### src/rtl/mc_ctrl_pkg.sv
// Shared types for the multicycle control FSM: state encoding, control word and opcode map.
package mc_ctrl_pkg;

  typedef enum logic [3:0] {
    S_FETCH, S_DECODE, S_LDI, S_MVR, S_RTYPE, S_RTYPE_WB, S_FETCH2, S_LD_MEM,
    S_LDA, S_ALU_MEM, S_MEM_WB, S_STA, S_JMP, S_ILLEGAL, S_ERROR
  } state_t;

  typedef enum logic [1:0] {
    RF_SRC_NONE = 2'd0, RF_SRC_ALU = 2'd1, RF_SRC_REG1 = 2'd2, RF_SRC_TR = 2'd3
  } rf_src_t;

  typedef enum logic [1:0] {
    ALU_SRC_NONE = 2'd0, ALU_SRC_REG1 = 2'd1, ALU_SRC_TR = 2'd2
  } alu_src_t;

  localparam logic PC_SEL_INC   = 1'b0;
  localparam logic PC_SEL_JUMP  = 1'b1;
  localparam logic CZN_SRC_ALU  = 1'b0;
  localparam logic CZN_SRC_RF   = 1'b1;
  localparam logic ADDR_SEL_PC  = 1'b0;
  localparam logic ADDR_SEL_TR  = 1'b1;
  localparam logic ALU_OP_ADD   = 1'b0;
  localparam logic ALU_OP_AND   = 1'b1;

  // alu_op distinguishes the add/and flavours of the R-type and memory ALU instructions
  typedef struct packed {
    logic     ld_pc;
    logic     pc_sel;
    logic     ld_ir;
    logic     ld_di;
    logic     ld_tr;
    logic     ld_alu;
    logic     ld_czn;
    logic     czn_src;
    logic     rf_we;
    rf_src_t  rf_src;
    alu_src_t alu_src;
    logic     alu_op;
    logic     mem_addr_sel;
    logic     mem_rd;
    logic     mem_wr;
  } ctrl_t;

  localparam logic [2:0] OP3_LDI = 3'b000;
  localparam logic [2:0] OP3_LDA = 3'b001;
  localparam logic [2:0] OP3_STA = 3'b010;
  localparam logic [2:0] OP3_ADA = 3'b011;
  localparam logic [2:0] OP3_ANA = 3'b100;
  localparam logic [2:0] OP3_JMP = 3'b101;
  localparam logic [3:0] OP4_MVR = 4'b1100;
  localparam logic [3:0] OP4_ADR = 4'b1101;
  localparam logic [3:0] OP4_ANR = 4'b1110;
  localparam logic [3:0] OP4_ILL = 4'b1111;

endpackage

### src/rtl/multicycle_ctrl_hs_wait_timer.sv
// Consecutive memory wait-cycle counter; timeout is high once WAIT_MAX waits have accumulated.
// Saturates at the limit so the count cannot wrap while the FSM moves to ERROR.
module mc_wait_timer #(
  parameter int WAIT_MAX = 15
) (
  input  logic clk,
  input  logic rst,
  input  logic en,
  input  logic clr,
  output logic timeout
);

  localparam int WCNT_W = $clog2(WAIT_MAX + 1);

  logic [WCNT_W-1:0] cnt_q, cnt_d;

  assign timeout = (cnt_q == WCNT_W'(WAIT_MAX));

  always_comb begin
    cnt_d = cnt_q;
    if (clr) begin
      cnt_d = '0;
    end else if (en && !timeout) begin
      cnt_d = cnt_q + 1'b1;
    end
  end

  always_ff @(posedge clk or posedge rst) begin
    if (rst) begin
      cnt_q <= '0;
    end else begin
      cnt_q <= cnt_d;
    end
  end

endmodule

### src/rtl/multicycle_ctrl_hs.sv
// Multicycle CPU control FSM with memory req/ready handshake, wait timeout and sticky error.
// Optional CTRL_SINGLE_STEP_EN adds step_mode/step ports to park FETCH between instructions.
module multicycle_ctrl_hs
  import mc_ctrl_pkg::*;
#(
  parameter int INSTR_W  = 4,
  parameter int WAIT_MAX = 15
) (
  input  logic               clk,
  input  logic               rst,
  input  logic [INSTR_W-1:0] instr,
  input  logic               jump_cond,
  input  logic               mem_ready,
`ifdef CTRL_SINGLE_STEP_EN
  input  logic               step_mode,
  input  logic               step,
`endif
  output ctrl_t              ctrl,
  output state_t             state,
  output logic               instr_done,
  output logic               illegal_op,
  output logic               err
);

  state_t     state_q, state_d;
  ctrl_t      ctrl_d;
  logic       alu_op_q, alu_op_d;
  logic       done_d;
  logic       wait_cyc;
  logic       timeout;
  logic       parked;
  logic [3:0] op;

  assign op = instr[INSTR_W-1 -: 4];

`ifdef CTRL_SINGLE_STEP_EN
  logic run_q, run_d;

  assign parked = step_mode && !run_q;

  // A step pulse only arms while parked; the armed flag drops when the instruction finishes.
  always_comb begin
    run_d = run_q;
    if (state_q == S_FETCH && parked && step) run_d = 1'b1;
    if (done_d) run_d = 1'b0;
  end

  always_ff @(posedge clk or posedge rst) begin
    if (rst) run_q <= 1'b0;
    else     run_q <= run_d;
  end
`else
  assign parked = 1'b0;
`endif

  always_comb begin
    state_d  = state_q;
    ctrl_d   = '0;
    done_d   = 1'b0;
    alu_op_d = alu_op_q;
    wait_cyc = 1'b0;
    case (state_q)
      S_FETCH: begin
        if (!parked) begin
          ctrl_d.mem_rd       = 1'b1;
          ctrl_d.mem_addr_sel = ADDR_SEL_PC;
          if (mem_ready) begin
            ctrl_d.ld_ir  = 1'b1;
            ctrl_d.ld_pc  = 1'b1;
            ctrl_d.pc_sel = PC_SEL_INC;
            state_d       = S_DECODE;
          end else begin
            wait_cyc = 1'b1;
          end
        end
      end
      S_DECODE: begin
        if (op == OP4_ILL) begin
          state_d = S_ILLEGAL;
        end else if (op == OP4_MVR) begin
          state_d = S_MVR;
        end else if (op == OP4_ADR || op == OP4_ANR) begin
          state_d  = S_RTYPE;
          alu_op_d = (op == OP4_ANR) ? ALU_OP_AND : ALU_OP_ADD;
        end else if (op[3:1] == OP3_LDI) begin
          state_d = S_LDI;
        end else begin
          state_d = S_FETCH2;
        end
      end
      S_LDI: begin
        ctrl_d.ld_di = 1'b1;
        done_d       = 1'b1;
        state_d      = S_FETCH;
      end
      S_MVR: begin
        ctrl_d.rf_we   = 1'b1;
        ctrl_d.rf_src  = RF_SRC_REG1;
        ctrl_d.ld_czn  = 1'b1;
        ctrl_d.czn_src = CZN_SRC_ALU;
        done_d         = 1'b1;
        state_d        = S_FETCH;
      end
      S_RTYPE: begin
        ctrl_d.ld_alu  = 1'b1;
        ctrl_d.alu_src = ALU_SRC_REG1;
        ctrl_d.alu_op  = alu_op_q;
        ctrl_d.ld_czn  = 1'b1;
        ctrl_d.czn_src = CZN_SRC_ALU;
        state_d        = S_RTYPE_WB;
      end
      S_RTYPE_WB, S_MEM_WB: begin
        ctrl_d.rf_we  = 1'b1;
        ctrl_d.rf_src = RF_SRC_ALU;
        done_d        = 1'b1;
        state_d       = S_FETCH;
      end
      S_FETCH2: begin
        ctrl_d.mem_rd       = 1'b1;
        ctrl_d.mem_addr_sel = ADDR_SEL_PC;
        if (mem_ready) begin
          ctrl_d.ld_tr  = 1'b1;
          ctrl_d.ld_pc  = 1'b1;
          ctrl_d.pc_sel = PC_SEL_INC;
          case (op[3:1])
            OP3_LDA, OP3_ADA, OP3_ANA: state_d = S_LD_MEM;
            OP3_STA:                   state_d = S_STA;
            OP3_JMP:                   state_d = S_JMP;
            default:                   state_d = S_ILLEGAL;
          endcase
        end else begin
          wait_cyc = 1'b1;
        end
      end
      S_LD_MEM: begin
        ctrl_d.mem_rd       = 1'b1;
        ctrl_d.mem_addr_sel = ADDR_SEL_TR;
        if (mem_ready) begin
          ctrl_d.ld_tr = 1'b1;
          if (op[3:1] == OP3_LDA) begin
            state_d = S_LDA;
          end else begin
            state_d  = S_ALU_MEM;
            alu_op_d = (op[3:1] == OP3_ANA) ? ALU_OP_AND : ALU_OP_ADD;
          end
        end else begin
          wait_cyc = 1'b1;
        end
      end
      S_LDA: begin
        ctrl_d.rf_we   = 1'b1;
        ctrl_d.rf_src  = RF_SRC_TR;
        ctrl_d.ld_czn  = 1'b1;
        ctrl_d.czn_src = CZN_SRC_RF;
        done_d         = 1'b1;
        state_d        = S_FETCH;
      end
      S_ALU_MEM: begin
        ctrl_d.ld_alu  = 1'b1;
        ctrl_d.alu_src = ALU_SRC_TR;
        ctrl_d.alu_op  = alu_op_q;
        ctrl_d.ld_czn  = 1'b1;
        ctrl_d.czn_src = CZN_SRC_ALU;
        state_d        = S_MEM_WB;
      end
      S_STA: begin
        ctrl_d.mem_wr       = 1'b1;
        ctrl_d.mem_addr_sel = ADDR_SEL_TR;
        if (mem_ready) begin
          done_d  = 1'b1;
          state_d = S_FETCH;
        end else begin
          wait_cyc = 1'b1;
        end
      end
      S_JMP: begin
        ctrl_d.ld_pc  = jump_cond;
        ctrl_d.pc_sel = jump_cond ? PC_SEL_JUMP : PC_SEL_INC;
        done_d        = 1'b1;
        state_d       = S_FETCH;
      end
      S_ILLEGAL: begin
        done_d  = 1'b1;
        state_d = S_FETCH;
      end
      S_ERROR: begin
        state_d = S_ERROR;
      end
      default: begin
        state_d = S_FETCH;
      end
    endcase
    // A ready arriving on the limit cycle is not a wait cycle, so it advances normally.
    if (wait_cyc && timeout) state_d = S_ERROR;
  end

  mc_wait_timer #(.WAIT_MAX(WAIT_MAX)) u_wait_timer (
    .clk     (clk),
    .rst     (rst),
    .en      (wait_cyc),
    .clr     (!wait_cyc),
    .timeout (timeout)
  );

  always_ff @(posedge clk or posedge rst) begin
    if (rst) begin
      state_q  <= S_FETCH;
      alu_op_q <= ALU_OP_ADD;
    end else begin
      state_q  <= state_d;
      alu_op_q <= alu_op_d;
    end
  end

  // Control word is forced quiet while reset is held so no fetch request leaks out.
  assign ctrl       = rst ? '0 : ctrl_d;
  assign state      = state_q;
  assign instr_done = done_d;
  assign illegal_op = (state_q == S_ILLEGAL);
  assign err        = (state_q == S_ERROR);

endmodule

### config.mk
export PLATFORM = asap7
export DESIGN_NAME = multicycle_ctrl_hs
export DESIGN_NICKNAME = d
export VERILOG_FILES = /design/src/rtl/mc_ctrl_pkg.sv /design/src/rtl/multicycle_ctrl_hs_wait_timer.sv /design/src/rtl/multicycle_ctrl_hs.sv
export SDC_FILE = /design/constraint.sdc
export NUM_CORES = 1
export LEC_CHECK = 0
export BUFFER_PORTS_ARGS = -buffer_cell BUFx3_ASAP7_75t_R
export CORE_MARGIN = 1.2
export CORE_UTILIZATION = 42
export CORNER = BC
export CTS_CLUSTER_DIAMETER = 10
export DETAILED_ROUTE_END_ITERATION = 7
export PLACE_DENSITY = 0.66
export SLEW_MARGIN = 40
export SYNTH_ARGS = -nofsm -noshare
export SYNTH_HDL_FRONTEND = slang
export SYNTH_SLANG_ARGS = --single-unit
### constraint.sdc
# times in ps, capacitances in fF
create_clock -name clk -period 209 [get_ports clk]
set_input_delay 31.35 -clock clk [delete_from_list [all_inputs] [get_ports clk]]
set_output_delay 31.35 -clock clk [all_outputs]
set_load 2 [all_outputs]
Word level (Yosys, flattened, before mapping)
Cells that the tools add are included.
{ "word_totals": {"regBits": 9, "out_inout_bits": 24, "elab_cells": 97} }
{ "classes": {"n_addsub": 1, "eq_ne": 34, "muxes": 41, "reduce_logical": 18} }
{ "ops": {"columns": ["operator", "count"], "rows": [
  ["$eq 4x4->1 const B", 12],
  ["$mux 4", 10],
  ["$pmux 4 s8", 1],
  ["$mux 1", 19],
  ["$mux 17", 1],
  ["$eq 4x3->1 const B", 4],
  ["$ne 2x2->1 const B", 6],
  ["$ne 3x3->1 const B", 4],
  ["$pmux 4 s3", 1],
  ["$pmux 3 s3", 1],
  ["$reduce_or 3->1", 3],
  ["$eq 4x2->1 const B", 2],
  ["$reduce_or 2->1", 4],
  ["$reduce_or 7->1", 1],
  ["$eq 3x2->1 const B", 2],
  ["$eq 3x3->1 const B", 2],
  ["$mux 3", 2],
  ["$pmux 2 s3", 1],
  ["$pmux 3 s2", 1],
  ["$reduce_and 6->1", 1],
  ["$add 4x1->4 const B", 1],
  ["$eq 4x1->1 const B", 1],
  ["$logic_not 4->1", 1],
  ["$pmux 1 s2", 2],
  ["10 further kinds", 11]
]} }

Logic depth before layout (Yosys ltp)
Gate-level depths: netlist of the first run.
{ "depth": {"ltp_word": 7, "depth_mapped": 6} }

By module
Synthesis of the first run repeated with hierarchy kept, for this count alone.
{ "unflattened": {"hier_cells": 148, "hier_area_um2": 16.330} }
{ "by_module_without_submodules": {"columns": ["module", "instances", "cells_per_inst", "area_per_inst_um2", "seq_area_each_um2"], "rows": [
  ["multicycle_ctrl_hs", 1, 125, 13.020, 1.895],
  ["mc_wait_timer", 1, 23, 3.310, 1.516]
]} }

Worst setup path after synthesis of the first run
Ideal clock, no wire load.
{ "synth_path": {"kind": "register to output", "from": "reg state_q[1] (netlist: state[1])", "to": "out ctrl[10] (netlist bit)", "arrival_time_ps": 158.6, "required_time_ps": 177.6, "slack_ps": 19.1, "path_stages_with_launch": 6, "path_buffers": 0, "path_cell_list": "DFFASRHQNx1 > INVx2 > AND3x1 > AO21x1 > AND3x1 > OR2x2"} }
{ "synth_rtl": {"columns": ["item", "line", "source"], "rows": [
  ["from (decl)", "multicycle_ctrl_hs.sv:25", "state_t state_q, state_d;"],
  ["from (signal assigned)", "multicycle_ctrl_hs.sv:210", "state_q <= state_d;"],
  ["to (decl)", "multicycle_ctrl_hs.sv:18", "output ctrl_t ctrl,"]
]} }

==> impl_metrics.tcl, run 1 <==
set metrics [dict create \
    outcome "finished, violations left" \
    violations "negative setup slack" \
    grt_max_degree 14 \
    pwr-share-comb 0.832 \
    netlist_area_sq_um 16.2 \
    gp_congestion 0.487 \
    cts_tree "built" \
    worstPathRequired_ps 178 \
    die-area_sq_um 74.2 \
    via_count 1684 \
    antenna_left 0 \
    hold_path_class "primary input to async pin" \
    ys_seq_area_frac 0.210 \
    finalCritPeriodShare 1.01 \
    timing.critical_path.to_type "output port" \
    syn_area_per_cell_sq_um 0.114 \
    cts-htree-levels 1 \
    synthMostInstantiatedCell "AND3x1" \
    period_minus_slack_ps 212 \
    fin_skew_ps 1.34 \
    areaGrowthSynthToFinish_pct 46.4 \
    fin_util 0.649 \
    die_h_um 8.61 \
    grt_use_total 0.0741 \
    clk_path_buf_depth 2 \
    r2r-end "alu_op_q$_DFFE_PP0P_" \
    synth_common_cells "AND3x1 (16), AO21x1 (14), NAND2x1 (10)" \
    path_cells "BUFx6f, BUFx6f, AND2x4, AO21x1, AND3x1, OR2x2, BUFx3" \
    initial_core_util 0.443 \
    leakage_nw 15.7 \
    setup_tns_ps -7.91 \
    reg2reg_slack_ps 3 \
    slowest_stage "DFFASRHQNx1" \
    p_int_mw 0.506 \
    antenna_cells 0 \
    power_frac_seq 0.115 \
    io_buffer_count 31 \
    swShare 0.437 \
    post_drt_wl_per_cell_um 1.80 \
    rsz0062_at_grt "true" \
    grt_pass1_wl_um 722 \
    synth.top_cell.area_share 0.210 \
    grt-ovfl-total 0 \
    setup_ws_ps -2.78 \
    synth_top_cell_by_area "DFFASRHQNx1" \
    rr_worst_depth 7 \
    ir_drop_v 0.00907 \
    crit_fanout 5 \
    clk_pin_slew_ps 13 \
    power.density_nw_per_um2 37800 \
    synth_flop_cell "DFFASRHQNx1" \
    cts-buffers-inserted 3 \
    drive_gt1_frac 0.495 \
    slew_headroom 0.836 \
    setup.worst_path.start_class "flop" \
    rows 22 \
    setup_viol 5 \
    crit_path_frequent_cell "BUFx6f" \
    syn_inst 142 \
    fmax_ghz 4.72 \
    viasPerCell 6.68 \
    drt-total-wl_um 454 \
    worstPathArrival_ps 180 \
    criticalPathCategory "flop to output port" \
    drtIter0Drc 37 \
    p_clk_frac 0.053 \
    synth.distinct_cells 32 \
    drt_first_pass_iters 2 \
    power_mw 0.898 \
    hold_viol_final 0 \
    maxSlewViolCount 0 \
    die_x_um 8.61 \
    grt_pass1_vias 1530 \
    synthTopCellsByArea "DFFASRHQNx1 (21%), AND3x1 (8.6%), AO21x1 (7.6%)" \
    switchingPower_mw 0.392 \
    synth_warnings 1 \
    clockRootBuffer "BUFx2" \
    clk_latency_ps 28 \
    r2r_start "state[2]$_DFFE_PP0P_" \
    pre_cts_ws_ps 11.2 \
    clock-sinks 9 \
    async_flop_share 1.00 \
    fin_nets 217 \
    io-pin-count 32 \
    synth_seq_cells 9 \
    maxCapViolations 0 \
    max_stage_delay_ps 42 \
    drc 0 \
    worstMarginPinSlew_ps 52.5 \
    coreArea_sq_um 36.6 \
    dp_hpwl_um 333 \
]
==> worst max path at each step <==
stage / start / end / slack, ps
after floorplan: state[1]$_DFFE_PP0P_ / ctrl[10] / 19
after global placement: state[2]$_DFFE_PP0P_ / ctrl[6] / 11
after detailed placement: state[3]$_DFFE_PP0P_ / ctrl[16] / 11
after CTS: state[0]$_DFFE_PP0P_ / ctrl[10] / -2
after global routing: state[0]$_DFFE_PP0P_ / ctrl[10] / -8
final: state[0]$_DFFE_PP0P_ / ctrl[10] / -3
==> timing repair <==
item	CTS	global route
setup buffers	16	7
hold buffers	0	0
pin swaps	9	2
setup endpoints to repair	10	8
resized for setup	13	4
==> metrics by stage <==
stage               hold WS, ps  instance area [sq um]  cells
global placement           43.5                   20.7    225
CTS                        15.3                   22.9    245
global route               15.8                   23.7    252
detailed placement         43.6                   20.7    225
finish                     17.0                   23.7    252
floorplan                  36.5                   16.6    150
==> worst max-delay path: cells and delay by family (launching register included) <==
| family | cells | cell delay (ps) |
|---|---|---|
| AO/OA/AOI/OAI | 1 | 13 |
| flip-flops | 1 | 42 |
| AND/OR/NAND/NOR | 3 | 50 |
| buffers and inverters | 3 | 45 |
==> layout make-up <==
class | count | area (sq um)
timing repair buffer | 63 | 6.04
fill | 195 | 12.8
clock buffer | 4 | 0.292
inverter | 13 | 0.744
sequential | 9 | 3.41
tap | 44 | 1.28
multi-input combinational | 110 | 11.6
tie | 9 | 0.394
==> registers in the layout, summed over array words and instances, names as in the netlist <==
name / count
alu_op_q: 1
state: 4
u_wait_timer.cnt_q: 4
==> cells by family after synthesis <==
logic type                count (synthesis)  share of synthesized area
other                                     1                    0.00270
and+or+nand+nor                          72                      0.439
AOI/OAI and AO/OA                        36                      0.241
buffers and inverters                    22                     0.0872
xor gates and xnor gates                  2                     0.0198
DFF                                       9                      0.210
==> metal layers <==
layer  GRT usage  part of all wire  routed length [um]  up-vias
M7             0                 0                   0        -
M6             0                 0                   0        0
M5        0.0250             0.044                  20        0
M4        0.0153             0.088                  40       25
M3         0.160              0.52                 238      119
M2         0.156              0.34                 154      907
M1             -                 -                   -      633
==> power by group through the flow <==
stage	clock, mW	combinational (mW)	sequential, mW
after global placement	0	0.556	0.128
after global routing	0.0512	0.771	0.105
after detailed placement	0	0.556	0.129
after CTS	0.0482	0.696	0.103
final	0.0480	0.747	0.103
after floorplan	0	0.434	0.113
==> placed cells by master, fill, tap and decap left out, drive strengths merged, types with 5 or more instances in the layout <==
cell type   n
AND2        6
OR4         6
OR2         5
BUF        67
INV        13
NAND2      10
OA21        6
AND3       18
DFFASRHQN   9
NOR2        6
AND4        8
TIEHI       9
OR3         9
AO21       16
No activity file was read; power rests on OpenSTA's default activity.
==> inputs of run 2 (changes only) <==
CORE_UTILIZATION = 45   (was 42)
PLACE_DENSITY = 0.7   (was 0.66)
SYNTH_HIERARCHICAL = 1   (was default)
SYNTH_MINIMUM_KEEP_SIZE = 0   (was default)
==> impl_metrics.tcl, run 2 <==
set metrics [dict create \
    outcome "finished, violations left" \
    violations "negative setup slack" \
    synthTopCellsByArea "DFFASRHQNx1 (21%), AND3x1 (7.0%), OR3x1 (7.0%)" \
    drt-m2-wl_um 146 \
    maxCapViolations 0 \
    worstMarginPinSlew_ps 46.1 \
    initial_core_util 0.485 \
    layout_common_cells "BUFx3 (52), INVx1 (14), OR3x1 (13)" \
    power.density_nw_per_um2 34200 \
    timing.critical_path.to_type "output port" \
    syn_area_per_cell_sq_um 0.110 \
    final_design_area_no_fill_sq_um 22.2 \
    drt_first_pass_iters 3 \
    grt-ovfl-total 0 \
    maxSlewViolCount 0 \
    synthMostInstantiatedCell "INVx1" \
    grt_use_total 0.0716 \
    grt_pass1_vias 1424 \
    worstPathArrival_ps 183 \
    io_buffer_count 31 \
    die_h_um 8.42 \
    path_cells "BUFx3, AND2x4, AND3x4, OR3x1, BUFx3" \
    slowest_stage "DFFASRHQNx1" \
    fin_skew_ps 2.27 \
    clk_pin_slew_ps 15 \
    crit_fanout 7 \
    fillers 221 \
    criticalPathCategory "flop to output port" \
    async_flop_share 1.00 \
    route.m3.wl_um 193 \
    wl_m4_um 50 \
    slew_headroom 0.856 \
    grt_max_degree 13 \
    placed_area_sq_um 20.8 \
    cts-buffers-inserted 3 \
    gp_congestion 0.514 \
    drc 0 \
    die_x_um 8.42 \
    syn_inst 148 \
    post_drt_wl_per_cell_um 1.65 \
    regArea_sq_um 3.41 \
    grt_pass1_wl_um 660 \
    max_stage_delay_ps 58 \
    antenna_left 0 \
    hold_viol_final 0 \
    areaGrowthSynthToFinish_pct 35.9 \
    finalCritPeriodShare 1.03 \
    fmax_ghz 4.66 \
    coreArea_sq_um 33.7 \
    synth.top_cell.area_share 0.209 \
    setup_ws_ps -5.55 \
    ys_seq_area_frac 0.209 \
    antenna_cells 0 \
    period_minus_slack_ps 215 \
    viasPerCell 6.44 \
    ir_drop_v 0.00927 \
    cts_tree "built" \
    io-pin-count 32 \
    synth_common_cells "INVx1 (14), AND3x1 (13), OR3x1 (13), NOR2x1 (12)" \
    dp_hpwl_um 323 \
    cts-htree-levels 1 \
    via_count 1564 \
    drt-total-wl_um 400 \
    pre_cts_ws_ps 13.1 \
    die-area_sq_um 70.9 \
    fin_nets 210 \
    crit_path_frequent_cell "BUFx3" \
    clock-sinks 9 \
    clockRootBuffer "BUFx2" \
    clk_latency_ps 29 \
    whs_ps 7.24 \
    multi_input_area_sq_um 11.3 \
    setup_viol 5 \
    synth.distinct_cells 29 \
    netlist_area_sq_um 16.3 \
    synth_top_cell_by_area "DFFASRHQNx1" \
    power_mw 0.759 \
    critical_path_buf_inv_count 2 \
    synth_flop_cell "DFFASRHQNx1" \
    setup.worst_path.start_class "flop" \
    synth_seq_cells 9 \
    hold_path_class "primary input to async pin" \
    final_common_cell "BUFx3" \
    rows 21 \
    leakage_nw 13.8 \
    synth_warnings 33 \
    clk_path_buf_depth 2 \
    drive_gt1_frac 0.458 \
    drtIter0Drc 26 \
    worstPathRequired_ps 178 \
    rsz0062_at_grt "true" \
    ctsHoldBuffers 0 \
    crit_family "flip-flops" \
]
## run 2: cell count changes in the layout (fill, tap and decap cells not counted), moves of 3 or more
| cell | previous run | this run |
|---|---|---|
| BUFx6f | 8 | 1 |
| NOR2x1 | 3 | 10 |
| AO21x1 | 14 | 8 |
| INVx1 | 9 | 14 |
| AND2x2 | 4 | 8 |
| AND3x1 | 16 | 12 |
| AO32x1 | 0 | 4 |
| NAND2x1 | 8 | 4 |
| OR3x1 | 9 | 13 |
| AND4x1 | 8 | 5 |
| OR4x1 | 6 | 3 |
## run 2: cell families after synthesis
group                     after synthesis  share of synthesized area
AOI/OAI and AO/OA                      40                      0.286
xor gates and xnor gates                2                     0.0196
buffers and inverters                  28                      0.109
DFF                                     9                      0.209
other                                   2                    0.00536
and+or+nand+nor                        67                      0.371
## run 2: area by class of cell
class | count | share of cell area
Clock buffer | 4 | 0.0131
Inverter | 17 | 0.0375
Multi-Input combinational cell | 109 | 0.511
Tap cell | 42 | 0.0552
Tie cell | 9 | 0.0177
Timing Repair Buffer | 53 | 0.212
Sequential cell | 9 | 0.154
## run 2: worst register-to-register path, delay by kind of cell, from the launching register on
family	cells	stage delay, ps
AO/OA/AOI/OAI	2	38
buffers and inverters	2	43
AND/OR/NAND/NOR	3	56
flip-flops	1	52
## run 2: what timing repair did
item,in CTS,in global routing
setup endpoints to repair,9,9
gates resized for setup,4,0
cloned,0,0
pin swaps,2,3
setup buffers,9,0
## run 2: power breakdown
part,switching [mW],total [mW],internal (mW),leakage (nW)
Clock,0.0241,0.0495,0.0253,0.174
Sequential,0.0213,0.0977,0.0764,0.959
Combinational,0.294,0.612,0.318,12.7
Total,0.340,0.759,0.420,13.8
## run 2: worst paths after layout
kind / cells after the start / to / slack (ps) / start
worst min-delay path: 2 / u_wait_timer/cnt_q[1]$_DFFE_PP0P_ / 7 / rst
worst max-delay path: 5 / ctrl[10] / -6 / state[1]$_DFFE_PP0P_
worst min register to register: 1 / u_wait_timer/cnt_q[3]$_DFFE_PP0P_ / 48 / u_wait_timer/cnt_q[3]$_DFFE_PP0P_
min in group clk: 3 / alu_op_q$_DFFE_PP0P_ / 20 / instr[3]
max in group asynchronous: 3 / state[2]$_DFFE_PP0P_ / 158 / rst
worst max register to register: 7 / state[2]$_DFFE_PP0P_ / 7 / state[0]$_DFFE_PP0P_
## run 2: per-layer routing
metal	track usage	share of wire	vias up
M1	-	-	622
M3	0.147	0.48	110
M6	0	0	0
M4	0.0233	0.13	11
M7	0	0	-
M5	0.0131	0.023	0
M2	0.165	0.37	821
## run 2: per-stage QoR
step / TNS, ps / instances / utilization
after floorplan: 0 / 155 / -
after global routing: -53.4 / 243 / 0.659
after detailed placement: 0 / 231 / 0.619
after global placement: 0 / 231 / 0.619
after CTS: -16.2 / 243 / 0.659
final: -17.8 / 243 / 0.659
==> inputs of run 3 (changes only) <==
clock period = 260 ps   (was 209 ps; I/O delays follow)
==> impl_metrics.tcl, run 3 (synthesized netlist as in run 2, its figures left out) <==
set metrics [dict create \
    grt_max_degree 22 \
    leakage_nw 12.2 \
    rsz0062_at_grt "false" \
    initial_core_util 0.485 \
    swShare 0.475 \
    drive_gt1_frac 0.395 \
    clk_pin_slew_ps 14 \
    setup_tns_ps 0 \
    io_buffer_count 31 \
    finalCritPeriodShare 0.933 \
    period_minus_slack_ps 243 \
    worstPathArrival_ps 204 \
    rows 21 \
    grt_use_total 0.0675 \
    ctsHoldBuffers 0 \
    power.density_nw_per_um2 26500 \
    drt_first_pass_iters 4 \
    cts_tree "built" \
    antenna_left 0 \
    drtIter0Drc 60 \
    pre_cts_ws_ps 43.1 \
    via_count 1497 \
    areaGrowthSynthToFinish_pct 25.2 \
    cts-htree-levels 1 \
    setup.worst_path.start_class "flop" \
    postCtsSetupBuffers 0 \
    cts-buffers-inserted 3 \
    dp_hpwl_um 309 \
    clk_path_buf_depth 2 \
    worstMarginPinSlew_ps 70.8 \
    power_frac_seq 0.172 \
    coreArea_sq_um 33.7 \
    maxCapViolations 0 \
    ir_drop_v 0.00634 \
    path_cells "INVx1, AND2x2, AND2x2, NOR2x1, NOR2x1, BUFx3" \
    slew_headroom 0.779 \
    final_common_cell "BUFx3" \
    p_clk_frac 0.074 \
    grt-ovfl-total 0 \
    io-pin-count 32 \
    setup_viol 0 \
    viasPerCell 6.59 \
    clk_latency_ps 29 \
    max_stage_delay_ps 63 \
    grt_pass1_wl_um 619 \
    outcome "complete, no violations" \
    hold_viol_final 0 \
    timing.critical_path.to_type "output port" \
    die-area_sq_um 70.9 \
    switchingPower_mw 0.257 \
    gp_congestion 0.525 \
    grt_pass1_vias 1372 \
    die_x_um 8.42 \
    fin_nets 194 \
    cts_resized 0 \
    crit_fanout 9 \
    layout_common_cells "BUFx3 (37), INVx1 (14), AND3x1 (13), OR3x1 (13), NOR2x1 (12)" \
    critical_path_buf_inv_count 2 \
    criticalPathCategory "flop to output port" \
    maxSlewViolCount 0 \
    whs_ps 14.7 \
    fin_skew_ps 1.53 \
    die_h_um 8.42 \
    antenna_cells 0 \
    hold_path_class "primary input to async pin" \
    worstPathRequired_ps 221 \
    slowest_stage "DFFASRHQNx1" \
    fmax_ghz 4.12 \
    clockRootBuffer "BUFx2" \
    power_mw 0.542 \
    pwr-share-comb 0.753 \
    fin_util 0.607 \
    crit_family "simple AND/OR/NAND/NOR gates" \
    p_int_mw 0.285 \
    setup_ws_ps 17.4 \
    clock-sinks 9 \
    post_drt_wl_per_cell_um 1.67 \
    drt-total-wl_um 378 \
    drc 0 \
]
-- run 3: routing by layer --
layer / GRT usage / vias to the layer above / wire (um)
M7: 0 / - / 0
M6: 0 / 0 / 0
M5: 0.0180 / 0 / 8
M4: 0.0191 / 15 / 36
M3: 0.148 / 114 / 197
M2: 0.141 / 778 / 135
M1: - / 590 / -
-- run 3: final timing paths --
kind,startpoint,to,slack [ps],depth (start not counted)
min reg2reg,u_wait_timer/cnt_q[3]$_DFFE_PP0P_,u_wait_timer/cnt_q[3]$_DFFE_PP0P_,48,1
min,rst,u_wait_timer/cnt_q[3]$_DFFE_PP0P_,15,2
min in group clk,instr[3],alu_op_q$_DFFE_PP0P_,28,3
max reg2reg,state[1]$_DFFE_PP0P_,u_wait_timer/cnt_q[3]$_DFFE_PP0P_,40,6
max in group asynchronous,rst,state[2]$_DFFE_PP0P_,221,2
max,state[2]$_DFFE_PP0P_,ctrl[3],17,6
-- run 3: cell type report --
type,count,area (sq um)
tie cells,9,0.394
fillers,192,13.2
flip-flops and latches,9,3.41
repair buffers,37,3.24
well taps,42,1.22
multi-input cells,109,11.1
inverters,17,0.831
clock buffers,4,0.292
-- run 3: power by group through the flow --
| stage | logic, mW | clock network [mW] | registers (mW) |
|---|---|---|---|
| floorplan | 0.341 | 0 | 0.0752 |
| global placement | 0.404 | 0 | 0.0936 |
| detailed placement | 0.407 | 0 | 0.0942 |
| CTS | 0.408 | 0.0402 | 0.0933 |
| global route | 0.425 | 0.0427 | 0.0957 |
| finish | 0.408 | 0.0403 | 0.0934 |
-- run 3: through the flow --
stage	instance area (sq um)	std cells
after detailed placement	20.1	223
after global placement	20.1	223
after floorplan	16.6	155
after global routing	20.4	227
final	20.4	227
after CTS	20.4	227
